$ cat src/rtl/reduce_seq_pkg.sv
// Shared definitions for reduce_seq: reduction opcodes and FSM state encoding.
// Imported by the RTL and by the testbench, so both use the same encodings.
package reduce_seq_pkg;

  // Reduction opcodes. Bit 1 selects the OR family, which is evaluated through
  // the AND gate on inverted input (De Morgan).
  typedef enum logic [1:0] {
    OpAnd  = 2'd0,
    OpNand = 2'd1,
    OpOr   = 2'd2,
    OpNor  = 2'd3
  } op_e;

  typedef enum logic [1:0] {
    StIdle = 2'd0,
    StRun  = 2'd1,
    StDone = 2'd2
  } state_e;

  // The final value is the inverse of the AND accumulator for NAND and OR.
  function automatic logic op_inverts_result(op_e op);
    return op[0] ^ op[1];
  endfunction

endpackage

$ cat src/rtl/and_nway.sv
// N-input AND gate shared by the sequential reducer.
// Ports:
//   din  - NB_IN input bits
//   dout - AND of all input bits
module and_nway #(
  parameter int unsigned NB_IN = 8
) (
  input  logic [NB_IN-1:0] din,
  output logic             dout
);

  assign dout = &din;

endmodule

$ cat src/rtl/reduce_seq.sv
// Sequential AND/NAND/OR/NOR reduction of a WIDTH-bit operand using a single
// NB_IN-input AND gate, one chunk per cycle, with early exit once the
// accumulator reaches zero.
// Ports:
//   clk, rst                  - clock, synchronous active-high reset
//   start_valid/start_ready   - request handshake (op, operand)
//   result_valid/result_ready - result handshake (result, chunks_used)
//   chunks_used               - number of chunks evaluated for the result
//   busy                      - high whenever the FSM is not idle
// WIDTH must be a non-zero multiple of NB_IN, with NB_IN >= 2.
module reduce_seq
  import reduce_seq_pkg::*;
#(
  parameter int unsigned WIDTH = 32,
  parameter int unsigned NB_IN = 8
) (
  input  logic                            clk,
  input  logic                            rst,
  input  logic                            start_valid,
  output logic                            start_ready,
  input  logic [1:0]                      op,
  input  logic [WIDTH-1:0]                operand,
  output logic                            result_valid,
  input  logic                            result_ready,
  output logic                            result,
  output logic [$clog2(WIDTH/NB_IN):0]    chunks_used,
  output logic                            busy
);

  localparam int unsigned NCHUNK = WIDTH / NB_IN;
  localparam int unsigned IW     = (NCHUNK > 1) ? $clog2(NCHUNK) : 1;
  localparam int unsigned CW     = $clog2(NCHUNK) + 1;

  state_e           state_q;
  op_e              op_q;
  logic [WIDTH-1:0] opnd_q;
  logic [IW-1:0]    idx_q;
  logic             acc_q;
  logic [CW-1:0]    cu_q;
  logic             result_q;

  logic [NB_IN-1:0] chunk;
  logic             gate_out;
  logic             acc_new;
  logic             last_chunk;

  // OR family: invert the chunk so the AND gate computes NOR of the raw bits.
  assign chunk      = opnd_q[idx_q*NB_IN +: NB_IN] ^ {NB_IN{op_q[1]}};
  assign acc_new    = acc_q & gate_out;
  assign last_chunk = (idx_q == IW'(NCHUNK - 1));

  and_nway #(
    .NB_IN (NB_IN)
  ) u_and_nway (
    .din  (chunk),
    .dout (gate_out)
  );

  always_ff @(posedge clk) begin
    if (rst) begin
      state_q  <= StIdle;
      op_q     <= OpAnd;
      opnd_q   <= '0;
      idx_q    <= '0;
      acc_q    <= 1'b1;
      cu_q     <= '0;
      result_q <= 1'b0;
    end else begin
      unique case (state_q)
        StIdle: begin
          if (start_valid) begin
            op_q    <= op_e'(op);
            opnd_q  <= operand;
            idx_q   <= '0;
            acc_q   <= 1'b1;
            cu_q    <= '0;
            state_q <= StRun;
          end
        end
        StRun: begin
          acc_q <= acc_new;
          cu_q  <= cu_q + CW'(1);
          idx_q <= idx_q + IW'(1);
          if (!acc_new || last_chunk) begin
            result_q <= acc_new ^ op_inverts_result(op_q);
            state_q  <= StDone;
          end
        end
        StDone: begin
          if (result_ready) state_q <= StIdle;
        end
        default: state_q <= StIdle;
      endcase
    end
  end

  assign start_ready  = (state_q == StIdle);
  assign result_valid = (state_q == StDone);
  assign busy         = (state_q != StIdle);
  assign result       = result_q;
  assign chunks_used  = cu_q;

endmodule

$ cat config.mk
export PLATFORM = ihp-sg13g2
export DESIGN_NAME = reduce_seq
export DESIGN_NICKNAME = d
export VERILOG_FILES = /design/src/rtl/reduce_seq_pkg.sv /design/src/rtl/and_nway.sv /design/src/rtl/reduce_seq.sv
export SDC_FILE = /design/constraint.sdc
export NUM_CORES = 1
export LEC_CHECK = 0
export ABC_CLOCK_PERIOD_IN_PS = 1400
export BUFFER_PORTS_ARGS = -buffer_cell sg13g2_buf_2
export CORE_MARGIN = 24
export CORE_UTILIZATION = 40
export DETAILED_ROUTE_END_ITERATION = 8
export GPL_TIMING_DRIVEN = 0
export PLACE_DENSITY = 0.68
export RECOVER_POWER = 25
export REMOVE_ABC_BUFFERS = 1
export SKIP_CTS_REPAIR_TIMING = 1
export SYNTH_ARGS = -nofsm -noshare
export SYNTH_HDL_FRONTEND = slang
export SYNTH_SLANG_ARGS = --single-unit
$ cat constraint.sdc
create_clock -name clk -period 1.4 [get_ports clk]
set_input_delay 0.14 -clock clk [delete_from_list [all_inputs] [get_ports clk]]
set_output_delay 0.14 -clock clk [all_outputs]
set_load 0.005 [all_outputs]
==> results of run 1 <==
[synthesized netlist by cell type]
library cell	count	area (sq um)
a21oi_1	39	354
a221oi_1	1	14.5
a22oi_1	2	21.7
and2_1	4	36.3
and3_1	1	12.7
and4_1	1	14.5
and4_2	1	16.3
buf_1	13	94.3
buf_16	2	90.7
buf_4	2	29.0
dfrbpq_1	43	2110
inv_1	5	27.2
mux2_1	2	36.3
mux4_1	7	267
nand2_1	72	523
nand2b_1	2	18.1
nand3_1	5	45.4
nand4_1	1	10.9
nor2_1	10	72.6
nor2b_1	3	27.2
nor3_1	3	27.2
nor4_2	1	21.8
o21ai_1	9	81.6
or2_1	2	18.1
or2_2	1	10.9
or3_1	1	12.7
or4_1	1	14.5
tiehi	1	7.26
xnor2_1	1	14.5
[stage by stage]
step | worst slack, ns | utilization [%]
after CTS | -0.259 | 51.1
after detailed placement | -0.247 | 49.5
after floorplan | -0.0393 | -
after global placement | -0.242 | 47.6
after global routing | -0.0376 | 51.5
final | 0.0144 | 51.5
[where the power goes]
| group | switching, uW | internal, uW | total, uW |
|---|---|---|---|
| combinational | 140 | 115 | 254 |
| sequential | 30.0 | 1750 | 1780 |
| clock | 286 | 247 | 534 |
| total | 456 | 2110 | 2560 |
[worst paths after layout]
check / end / slack (ns) / start / cells after the start
setup / recovery: result$_SDFFE_PP0P_ / 0.01 / idx_q[1]$_SDFFE_PP0P_ / 7
hold / removal: op_q[1]$_SDFFE_PP0P_ / 0.08 / op[1] / 3
setup reg to reg: result$_SDFFE_PP0P_ / 0.01 / idx_q[1]$_SDFFE_PP0P_ / 7
hold reg to reg: opnd_q[18]$_SDFFE_PP0P_ / 0.30 / opnd_q[18]$_SDFFE_PP0P_ / 2
[sequential cells by signal, indices dropped and copies added, names as in the netlist]
name         flops
acc_q            1
result           1
idx_q            2
chunks_used      3
state_q          2
op_q             2
opnd_q          32
[area by class of cell]
type,count,area share [%]
Multi-Input combinational cell,170,34.3
Inverter,5,0.558
Clock inverter,5,0.558
Clock buffer,9,2.68
Timing Repair Buffer,68,12.3
Sequential cell,43,43.2
Tie cell,43,6.40
[layer usage]
| metal | track usage (%) | up-vias | routed length [um] |
|---|---|---|---|
| Metal1 | - | 1008 | - |
| Metal2 | 12.4 | 756 | 4160 |
| Metal3 | 8.34 | 20 | 3540 |
| Metal4 | 0.168 | 0 | 104 |
| Metal5 | 0 | - | 0 |
[logic make-up (layout without fill, tap and decap cells)]
kind of cell | Yosys count | count (layout)
AOI/OAI and AO/OA | 51 | 51
other | 1 | 43
xor gates and xnor gates | 1 | 1
DFF | 43 | 43
muxes | 9 | 9
buffers and inverters | 22 | 87
and+or+nand+nor | 109 | 109
[critical path, delay by kind of cell (launching register included)]
| kind | cells | cell delay, ns |
|---|---|---|
| AND/OR/NAND/NOR | 4 | 0.54 |
| buffers and inverters | 2 | 0.27 |
| multiplexers | 1 | 0.24 |
| flip-flops | 1 | 0.22 |
==> impl_metrics.py, run 1 <==
metrics = {
    "run_status": {
        "status": "completed",
    },
    "floorplan": {
        "well_tap_count": 0,
        "die_w_um": 148,
        "dieArea_sq_mm": 0.0220,
        "ios": 45,
        "die_y_um": 148,
        "row_count": 25,
        "start_util_pct": 42.5,
        "core-area_sq_mm": 0.00948,
    },
    "grt": {
        "overflow": 0,
        "grt_pass1_wl_mm": 12.4,
        "grt_pass1_vias": 1997,
        "grt_max_degree": 9,
        "antenna_found_initial": 0,
        "grtUsageTotal_pct": 5.12,
    },
    "timing": {
        "fmax_mhz": 722,
        "setup-violations-final": 0,
        "post-route-min-period_ns": 1.39,
        "final-hold-violation-count": 0,
        "tightestPinTransition_ns": 0.264,
        "hold_ws_ns": 0.0751,
        "finalSetupTns_ns": 0,
        "slew_headroom_pct": 89.5,
        "drv_fanout": 0,
        "finalMaxSlewViolations": 0,
        "fin_worst_skew_ns": 0.00379,
        "rsz0062_at_grt": "true",
        "min_period_over_period_pct": 99.0,
    },
    "final_layout": {
        "regArea_sq_mm": 0.00211,
        "layout-drive-gt1-share_pct": 16.9,
        "multi_input_area_sq_mm": 0.00167,
        "layout.cells.non_filler": 343,
        "antenna_cells": 0,
        "nNetsFinal": 378,
        "final_cell_mix": "72 x nand2_1, 43 x tiehi, 42 x dfrbpq_1, 41 x buf_2, 39 x a21oi_1",
        "nFillCells": 568,
        "fin_area_sq_mm": 0.00488,
        "final_common_cell": "nand2_1",
        "area_growth_pct": 21.2,
    },
    "pwr": {
        "p_per_area_mw_per_mm2": 525,
        "ir_worst_vdd_v": 0.0101,
        "leakage_uw": 0.303,
        "total_power_uw": 2560,
    },
    "synth": {
        "synthMuxAreaShare_pct": 7.53,
        "synth-simple-area-share_pct": 21.9,
        "synth_comb_area_leader": "simple AND/OR/NAND/NOR gates",
        "synthDistinctLibCells": 29,
        "ys_warn_count": 1,
        "synth_compound_area_share_pct": 11.7,
        "ys_seq_elements": 43,
        "syn-cell-area_sq_mm": 0.00403,
        "yosysSeqAreaShare_pct": 52.3,
        "syn_inst": 236,
        "synthXorXnorAreaFrac_pct": 0.361,
        "synth.avg_cell_area_sq_um": 17.1,
    },
    "route": {
        "drt_iter0_drc": 97,
        "ant_nets": 0,
        "routed-via-count": 1784,
        "first_pass_iters": 3,
        "totalWireLength_mm": 7.80,
        "avgViaCountPerCell": 5.20,
        "routedWlPerCell_um": 22.7,
        "drc": 0,
    },
    "place": {
        "placed_area_sq_mm": 0.00469,
        "dp_hpwl_mm": 6.19,
        "placedCellCount": 329,
        "gp_congestion": 0.498,
        "port_buffers": 44,
    },
    "setup_path": {
        "crit_arrival_ns": 1.50,
        "cp_data_required_time_ns": 1.51,
        "crit_chain": "buf_4 > mux4_1 > or4_1 > nor4_2 > buf_2 > or3_1 > and3_1",
        "slowest_stage": "mux4_1",
        "path_max_fanout": 5,
        "max_stage_delay_ns": 0.24,
        "critPathCaptureType": "flop",
        "crit_type": "flop to flop",
        "cp-start-kind": "flop",
    },
    "hold_path": {
        "hold_path_class": "input port to flop",
    },
    "clock_network": {
        "clockRootBuffer": "buf_4",
        "cts.clk_slew.worst_paths_ns": 0.05,
        "cts.path.max_buffers": 2,
        "clk_latency_ns": 0.23,
        "cts.sinks": 43,
        "cts_tree": "done",
        "htree_levels": 3,
        "numCtsBuffers": 9,
    },
    "flow_run": {
        "cap_viol_max_count": 0,
    },
}
(Power assumes the default switching activity.)
==> run 2, diff against run 1 <==
--- a/config.mk
+++ b/config.mk
@@ -6,15 +6,16 @@
 export NUM_CORES = 1
 export LEC_CHECK = 0
 export ABC_CLOCK_PERIOD_IN_PS = 1400
-export BUFFER_PORTS_ARGS = -buffer_cell sg13g2_buf_2
-export CORE_MARGIN = 24
+export CORE_MARGIN = 20
 export CORE_UTILIZATION = 40
 export DETAILED_ROUTE_END_ITERATION = 8
+export DONT_BUFFER_PORTS = 1
 export GPL_TIMING_DRIVEN = 0
-export PLACE_DENSITY = 0.68
+export PLACE_DENSITY = 0.62
 export RECOVER_POWER = 25
 export REMOVE_ABC_BUFFERS = 1
 export SKIP_CTS_REPAIR_TIMING = 1
 export SYNTH_ARGS = -nofsm -noshare
 export SYNTH_HDL_FRONTEND = slang
+export SYNTH_HIERARCHICAL = 1
 export SYNTH_SLANG_ARGS = --single-unit
==> run 2 against run 1 <==
Effect of this change: the flow now finishes with violations (hold timing, setup timing); clock-buffer cell count did not move; final area rose by 3.6%; non-clock buffer count fell by 29.
==> impl_metrics.py, run 2 <==
metrics = {
    "route": {
        "routedWlPerCell_um": 25.0,
        "totalWireLength_mm": 7.61,
        "routed-wl-metal4_um": 54,
        "routed-via-count": 1597,
        "first_pass_iters": 4,
        "drt_iter0_drc": 59,
        "ant_nets": 0,
        "drc": 0,
        "wl_metal2_mm": 4.05,
        "routed-wl-metal3_mm": 3.51,
        "avgViaCountPerCell": 5.24,
    },
    "setup_path": {
        "r2r_slack_ns": -0.03,
        "crit_chain": "buf_16 > mux4_1 > xor2_1 > nand4_1 > nor2_2 > nand2_2 > xnor2_1 > or3_1 > a21oi_2",
        "cp_data_required_time_ns": 1.52,
        "critPathLaunch": "idx_q[1]$_SDFFE_PP0P_",
        "cp_top_family": "simple AND/OR/NAND/NOR gates",
        "endpoint": "result$_SDFFE_PP0P_",
        "path_max_fanout": 8,
        "crit_cells": 9,
        "slowest_stage": "mux4_1",
        "worst-path-buf-inv": 1,
        "cp-start-kind": "flop",
        "r2r-start": "idx_q[1]$_SDFFE_PP0P_",
        "crit_arrival_ns": 1.55,
        "crit_type": "flop to flop",
        "timing.rr.end": "result$_SDFFE_PP0P_",
        "critPathCaptureType": "flop",
        "max_stage_delay_ns": 0.25,
        "reg2regPathDepth": 9,
    },
    "timing": {
        "setup-violations-final": 1,
        "rsz0062_at_grt": "true",
        "fmax_mhz": 697,
        "fin_worst_skew_ns": 0.00447,
        "hold_ws_ns": -0.0464,
        "post-route-min-period_ns": 1.43,
        "slew_headroom_pct": 88.9,
        "final-hold-violation-count": 38,
        "timing.final.ws_setup_ns": -0.0348,
        "finalMaxSlewViolations": 0,
        "min_period_over_period_pct": 102,
        "drv_fanout": 0,
        "tightestPinTransition_ns": 0.278,
        "finalSetupTns_ns": -0.0348,
    },
    "floorplan": {
        "core-area_sq_mm": 0.0102,
        "well_tap_count": 0,
        "dieArea_sq_mm": 0.0209,
        "row_count": 26,
        "start_util_pct": 42.8,
        "die_y_um": 145,
        "ios": 45,
        "die_w_um": 145,
    },
    "place": {
        "placed_area_sq_mm": 0.00450,
        "dp_hpwl_mm": 5.42,
        "port_buffers": 0,
        "pre_cts_ws_ns": -0.312,
        "gp_congestion": 0.507,
    },
    "final_layout": {
        "area_growth_pct": 15.3,
        "fin_area_sq_mm": 0.00505,
        "nNetsFinal": 340,
        "nFillCells": 603,
        "layout-drive-gt1-share_pct": 26.6,
        "final_cell_mix": "43 x tiehi, 42 x dfrbpq_1, 40 x nand2_1, 32 x a21oi_2, 31 x nand2_2",
        "final_common_cell": "tiehi",
        "largest_reg_flops": 32,
        "antenna_cells": 0,
        "top_register": "opnd_q",
    },
    "pwr": {
        "p_per_area_mw_per_mm2": 506,
        "leakage_uw": 0.348,
        "total_power_uw": 2560,
        "ir_worst_vdd_v": 0.00540,
    },
    "synth": {
        "synthDistinctLibCells": 26,
        "yosysSeqAreaShare_pct": 48.1,
        "syn-cell-area_sq_mm": 0.00438,
        "ys_top_cells_by_count": "43 x dfrbpq_1, 40 x nand2_1, 31 x nand2_2, 30 x a21oi_2, 11 x a21oi_1",
        "synth.avg_cell_area_sq_um": 19.4,
        "ys.flop_type": "dfrbpq_1",
        "syn_inst": 226,
        "ys_top_cells_by_area": "dfrbpq_1 48%, a21oi_2 9.9%, nand2_2 7.7%",
        "synth_top_area_cell": "dfrbpq_1",
        "yosysMostFrequentCell": "dfrbpq_1",
        "ys_seq_elements": 43,
        "ys_warn_count": 4,
        "yosysTopAreaCellShare_pct": 48.1,
    },
    "grt": {
        "grtUsageTotal_pct": 5.04,
        "grt_max_degree": 44,
        "antenna_found_initial": 0,
        "overflow": 0,
        "grt_pass1_wl_mm": 11.5,
        "grt_pass1_vias": 1741,
    },
    "run_status": {
        "violations": "hold timing, setup timing",
        "status": "finished, violations left",
    },
    "clock_network": {
        "clockRootBuffer": "buf_4",
        "htree_levels": 3,
        "cts.clk_slew.worst_paths_ns": 0.04,
        "cts_tree": "done",
        "numCtsBuffers": 9,
        "cts.path.max_buffers": 2,
        "clk_latency_ns": 0.24,
        "cts.sinks": 43,
    },
    "flow_run": {
        "cap_viol_max_count": 0,
    },
    "hold_path": {
        "hold_path_class": "input port to flop",
    },
}
==> run 2: cell types whose count changed after synthesis, moves of 4 or more <==
cell,delta
buf_1,-7
o21ai_1,-4
xor2_1,+8
a21oi_1,-28
nand2_1,-32
nand3_1,-5
nand2_2,+31
a21oi_2,+30
==> run 2: logic make-up after synthesis <==
kind of cell / synth area share, %
and+or+nand+nor: 19.1
AOI/OAI and AO/OA: 14.0
DFF: 48.1
buffers and inverters: 7.58
xor gates and xnor gates: 3.31
muxes: 7.78
other: 0.166
==> run 2: where the power goes <==
part	switching (uW)	internal, uW
sequential	24.2	1740
clock	290	247
combinational	135	120
==> run 2: worst min-delay path by stage <==
stage          start  slack, ns                       to  cells past startpoint
3_3_place_gp     rst       0.21   opnd_q[1]$_SDFFE_PP0P_                      1
3_5_place_dp     rst       0.21   opnd_q[1]$_SDFFE_PP0P_                      1
2_1_floorplan    rst       0.19     op_q[0]$_SDFFE_PP0P_                      1
5_1_grt          rst      -0.06   opnd_q[1]$_SDFFE_PP0P_                      1
6_report         rst      -0.05  opnd_q[17]$_SDFFE_PP0P_                      1
4_1_cts          rst      -0.04  opnd_q[17]$_SDFFE_PP0P_                      1
==> run 2: area by class of cell <==
type	instances	area [sq um]	share of cell area (%)
Multi-Input combinational cell	164	1950	38.6
Clock inverter	5	27.2	0.539
Timing Repair Buffer	39	513	10.2
Sequential cell	43	2110	41.7
Tie cell	43	312	6.18
Inverter	2	10.9	0.215
Clock buffer	9	131	2.59
==> run 2: stage by stage <==
stage | instances | hold slack (ns) | utilization, %
CTS | 284 | -0.0394 | 45.5
global placement | 252 | 0.211 | 42.6
floorplan | 252 | 0.190 | -
global route | 305 | -0.0592 | 49.4
detailed placement | 270 | 0.211 | 43.9
finish | 305 | -0.0464 | 49.4
==> run 2: routing by layer <==
layer | part of all wire (%) | vias to the layer above | GRT usage [%]
Metal5 | 0 | - | 0
Metal3 | 46 | 9 | 8.48
Metal4 | 0.71 | 0 | 0
Metal2 | 53 | 678 | 12.1
Metal1 | - | 910 | -
==> run 3, diff against run 2 <==
--- a/config.mk
+++ b/config.mk
@@ -6,15 +6,16 @@
 export NUM_CORES = 1
 export LEC_CHECK = 0
 export ABC_CLOCK_PERIOD_IN_PS = 1400
+export CELL_PAD_IN_SITES_DETAIL_PLACEMENT = 0
+export CELL_PAD_IN_SITES_GLOBAL_PLACEMENT = 2
 export CORE_MARGIN = 20
-export CORE_UTILIZATION = 40
+export CORE_UTILIZATION = 39
 export DETAILED_ROUTE_END_ITERATION = 8
 export DONT_BUFFER_PORTS = 1
 export GPL_TIMING_DRIVEN = 0
-export PLACE_DENSITY = 0.62
+export PLACE_DENSITY = 0.82
 export RECOVER_POWER = 25
 export REMOVE_ABC_BUFFERS = 1
-export SKIP_CTS_REPAIR_TIMING = 1
 export SYNTH_ARGS = -nofsm -noshare
 export SYNTH_HDL_FRONTEND = slang
 export SYNTH_HIERARCHICAL = 1
==> run 3 against run 2 <==
Effect of this change: the run still ends with hold timing, setup timing unresolved; register-to-register slack better by 0.03 ns; core utilization up 0.22 points; routed wire length up 4.3%; sequential share of layout area shrank 2.3 points; non-clock buffer count increased by 21; via count increased by 2.9%; critical path depth unchanged; final area increased by 5.7%; maximum frequency rose by 2.3%; highest routed layer unchanged.
==> impl_metrics.py, run 3 (synthesis gave the netlist of run 2 again) <==
metrics = {
    "run_status": {
        "status": "finished, violations left",
        "violations": "hold timing, setup timing",
    },
    "place": {
        "pre_cts_ws_ns": -0.317,
        "port_buffers": 0,
        "gp_congestion": 0.496,
        "dp_hpwl_mm": 5.65,
    },
    "route": {
        "drt_iter0_drc": 60,
        "totalWireLength_mm": 7.94,
        "routed-via-count": 1643,
        "avgViaCountPerCell": 5.04,
        "wl_metal2_mm": 4.48,
        "routed-wl-metal3_mm": 3.44,
        "first_pass_iters": 4,
        "drc": 0,
        "routedWlPerCell_um": 24.3,
        "ant_nets": 0,
        "routed-wl-metal4_um": 16,
    },
    "floorplan": {
        "start_util_pct": 40.7,
        "die_y_um": 146,
        "dieArea_sq_mm": 0.0213,
        "core-area_sq_mm": 0.0108,
        "die_w_um": 146,
        "well_tap_count": 0,
        "row_count": 27,
        "ios": 45,
    },
    "timing": {
        "finalMaxSlewViolations": 0,
        "tightestPinTransition_ns": 0.264,
        "rsz0062_at_grt": "true",
        "hold_ws_ns": -0.0456,
        "fin_worst_skew_ns": 0.00351,
        "drv_fanout": 0,
        "setup-violations-final": 1,
        "min_period_over_period_pct": 100,
        "timing.final.ws_setup_ns": -0.00205,
        "post-route-min-period_ns": 1.40,
        "fmax_mhz": 713,
        "final-hold-violation-count": 1,
        "finalSetupTns_ns": -0.00205,
        "slew_headroom_pct": 89.5,
    },
    "clock_network": {
        "clockRootBuffer": "buf_4",
        "cts.path.max_buffers": 2,
        "cts_tree": "done",
        "cts.clk_slew.worst_paths_ns": 0.05,
        "clk_latency_ns": 0.23,
        "htree_levels": 3,
        "numCtsBuffers": 9,
        "cts.sinks": 43,
    },
    "final_layout": {
        "nNetsFinal": 361,
        "area_growth_pct": 21.9,
        "nFillCells": 636,
        "top_register": "opnd_q",
        "final_cell_mix": "43 x tiehi, 42 x dfrbpq_1, 39 x nand2_1, 34 x dlygate4sd3_1",
        "antenna_cells": 0,
        "multi_input_area_sq_mm": 0.00195,
        "regArea_sq_mm": 0.00211,
        "final_common_cell": "tiehi",
        "layout-drive-gt1-share_pct": 26.1,
        "largest_reg_flops": 32,
    },
    "hold_path": {
        "hold_path_class": "input port to flop",
    },
    "pwr": {
        "p_per_area_mw_per_mm2": 487,
        "clkPwrFrac_pct": 20.5,
        "ir_worst_vdd_v": 0.00360,
        "power_switching_uw": 469,
        "combinationalPowerShare_pct": 11.8,
        "intPower_uw": 2130,
        "p_seq_share_pct": 67.7,
        "leakage_uw": 0.367,
        "switching_share_pct": 18.0,
    },
    "flow_run": {
        "cap_viol_max_count": 0,
    },
    "grt": {
        "grt_pass1_wl_mm": 12.1,
        "grtUsageTotal_pct": 5.11,
        "overflow": 0,
        "grt_pass1_vias": 1834,
        "antenna_found_initial": 0,
        "grt_max_degree": 42,
    },
    "setup_path": {
        "r2r_slack_ns": -0.002,
        "critPathCaptureType": "flop",
        "path_max_fanout": 7,
        "cp-start-kind": "flop",
        "crit_type": "flop to flop",
        "crit_arrival_ns": 1.52,
        "cp_data_required_time_ns": 1.51,
    },
}
run 3: what timing repair did:
action,4_1_cts,5_1_grt
hold endpoints to repair,41,4
hold buffers,32,2
setup buffers,0,3
endpoints found under the setup margin,28,27
pin swaps,1,4
gates resized for setup,16,4
run 3: routing by layer:
metal | part of all wire (%) | vias to the layer above | global-route usage (%)
Metal3 | 43 | 6 | 8.13
Metal5 | 0 | - | 0
Metal1 | - | 957 | -
Metal2 | 56 | 680 | 12.9
Metal4 | 0.20 | 0 | 0
run 3: worst max-delay path, cell delays in order (launching register included):
cell and delay (ns):
dfrbpq_2 0.22, buf_8 0.10, mux4_1 0.24, xor2_1 0.08, nand4_1 0.17, nor2_2 0.10, nand2_2 0.07, xnor2_1 0.10
or3_1 0.14, a21oi_2 0.07
run 3: final timing paths:
kind	end	start	cells after the start
setup / recovery	result$_SDFFE_PP0P_	idx_q[1]$_SDFFE_PP0P_	9
setup reg to reg	result$_SDFFE_PP0P_	idx_q[1]$_SDFFE_PP0P_	9
hold / removal	result$_SDFFE_PP0P_	rst	1
hold reg to reg	opnd_q[20]$_SDFFE_PP0P_	opnd_q[20]$_SDFFE_PP0P_	2
run 3: final cells by class:
type                       count  share of cell area (%)
clock buffer                   9                    2.44
tie                           43                    5.84
timing repair buffer          60                    15.0
inverter                       2                   0.204
multi-input combinational    164                    36.6
clock inverter                 5                   0.509
sequential                    43                    39.5
run 3: stage by stage:
step	cell area (sq um)	total power (uW)	hold slack [ns]	utilization [%]	std cells
2_1_floorplan	4370	1950	0.190	-	252
3_3_place_gp	4370	1990	0.213	40.5	252
3_5_place_dp	4490	2000	0.219	41.6	269
4_1_cts	5230	2620	-0.0445	48.5	315
5_1_grt	5340	2700	-0.0717	49.6	326
6_report	5340	2600	-0.0456	49.6	326
run 3: power by group through the flow:
stage          Combinational [uW]  Clock [uW]  Sequential [uW]
2_1_floorplan                 162           0             1790
3_3_place_gp                  191           0             1800
3_5_place_dp                  217           0             1790
4_1_cts                       306         551             1760
5_1_grt                       336         592             1770
6_report                      308         533             1760
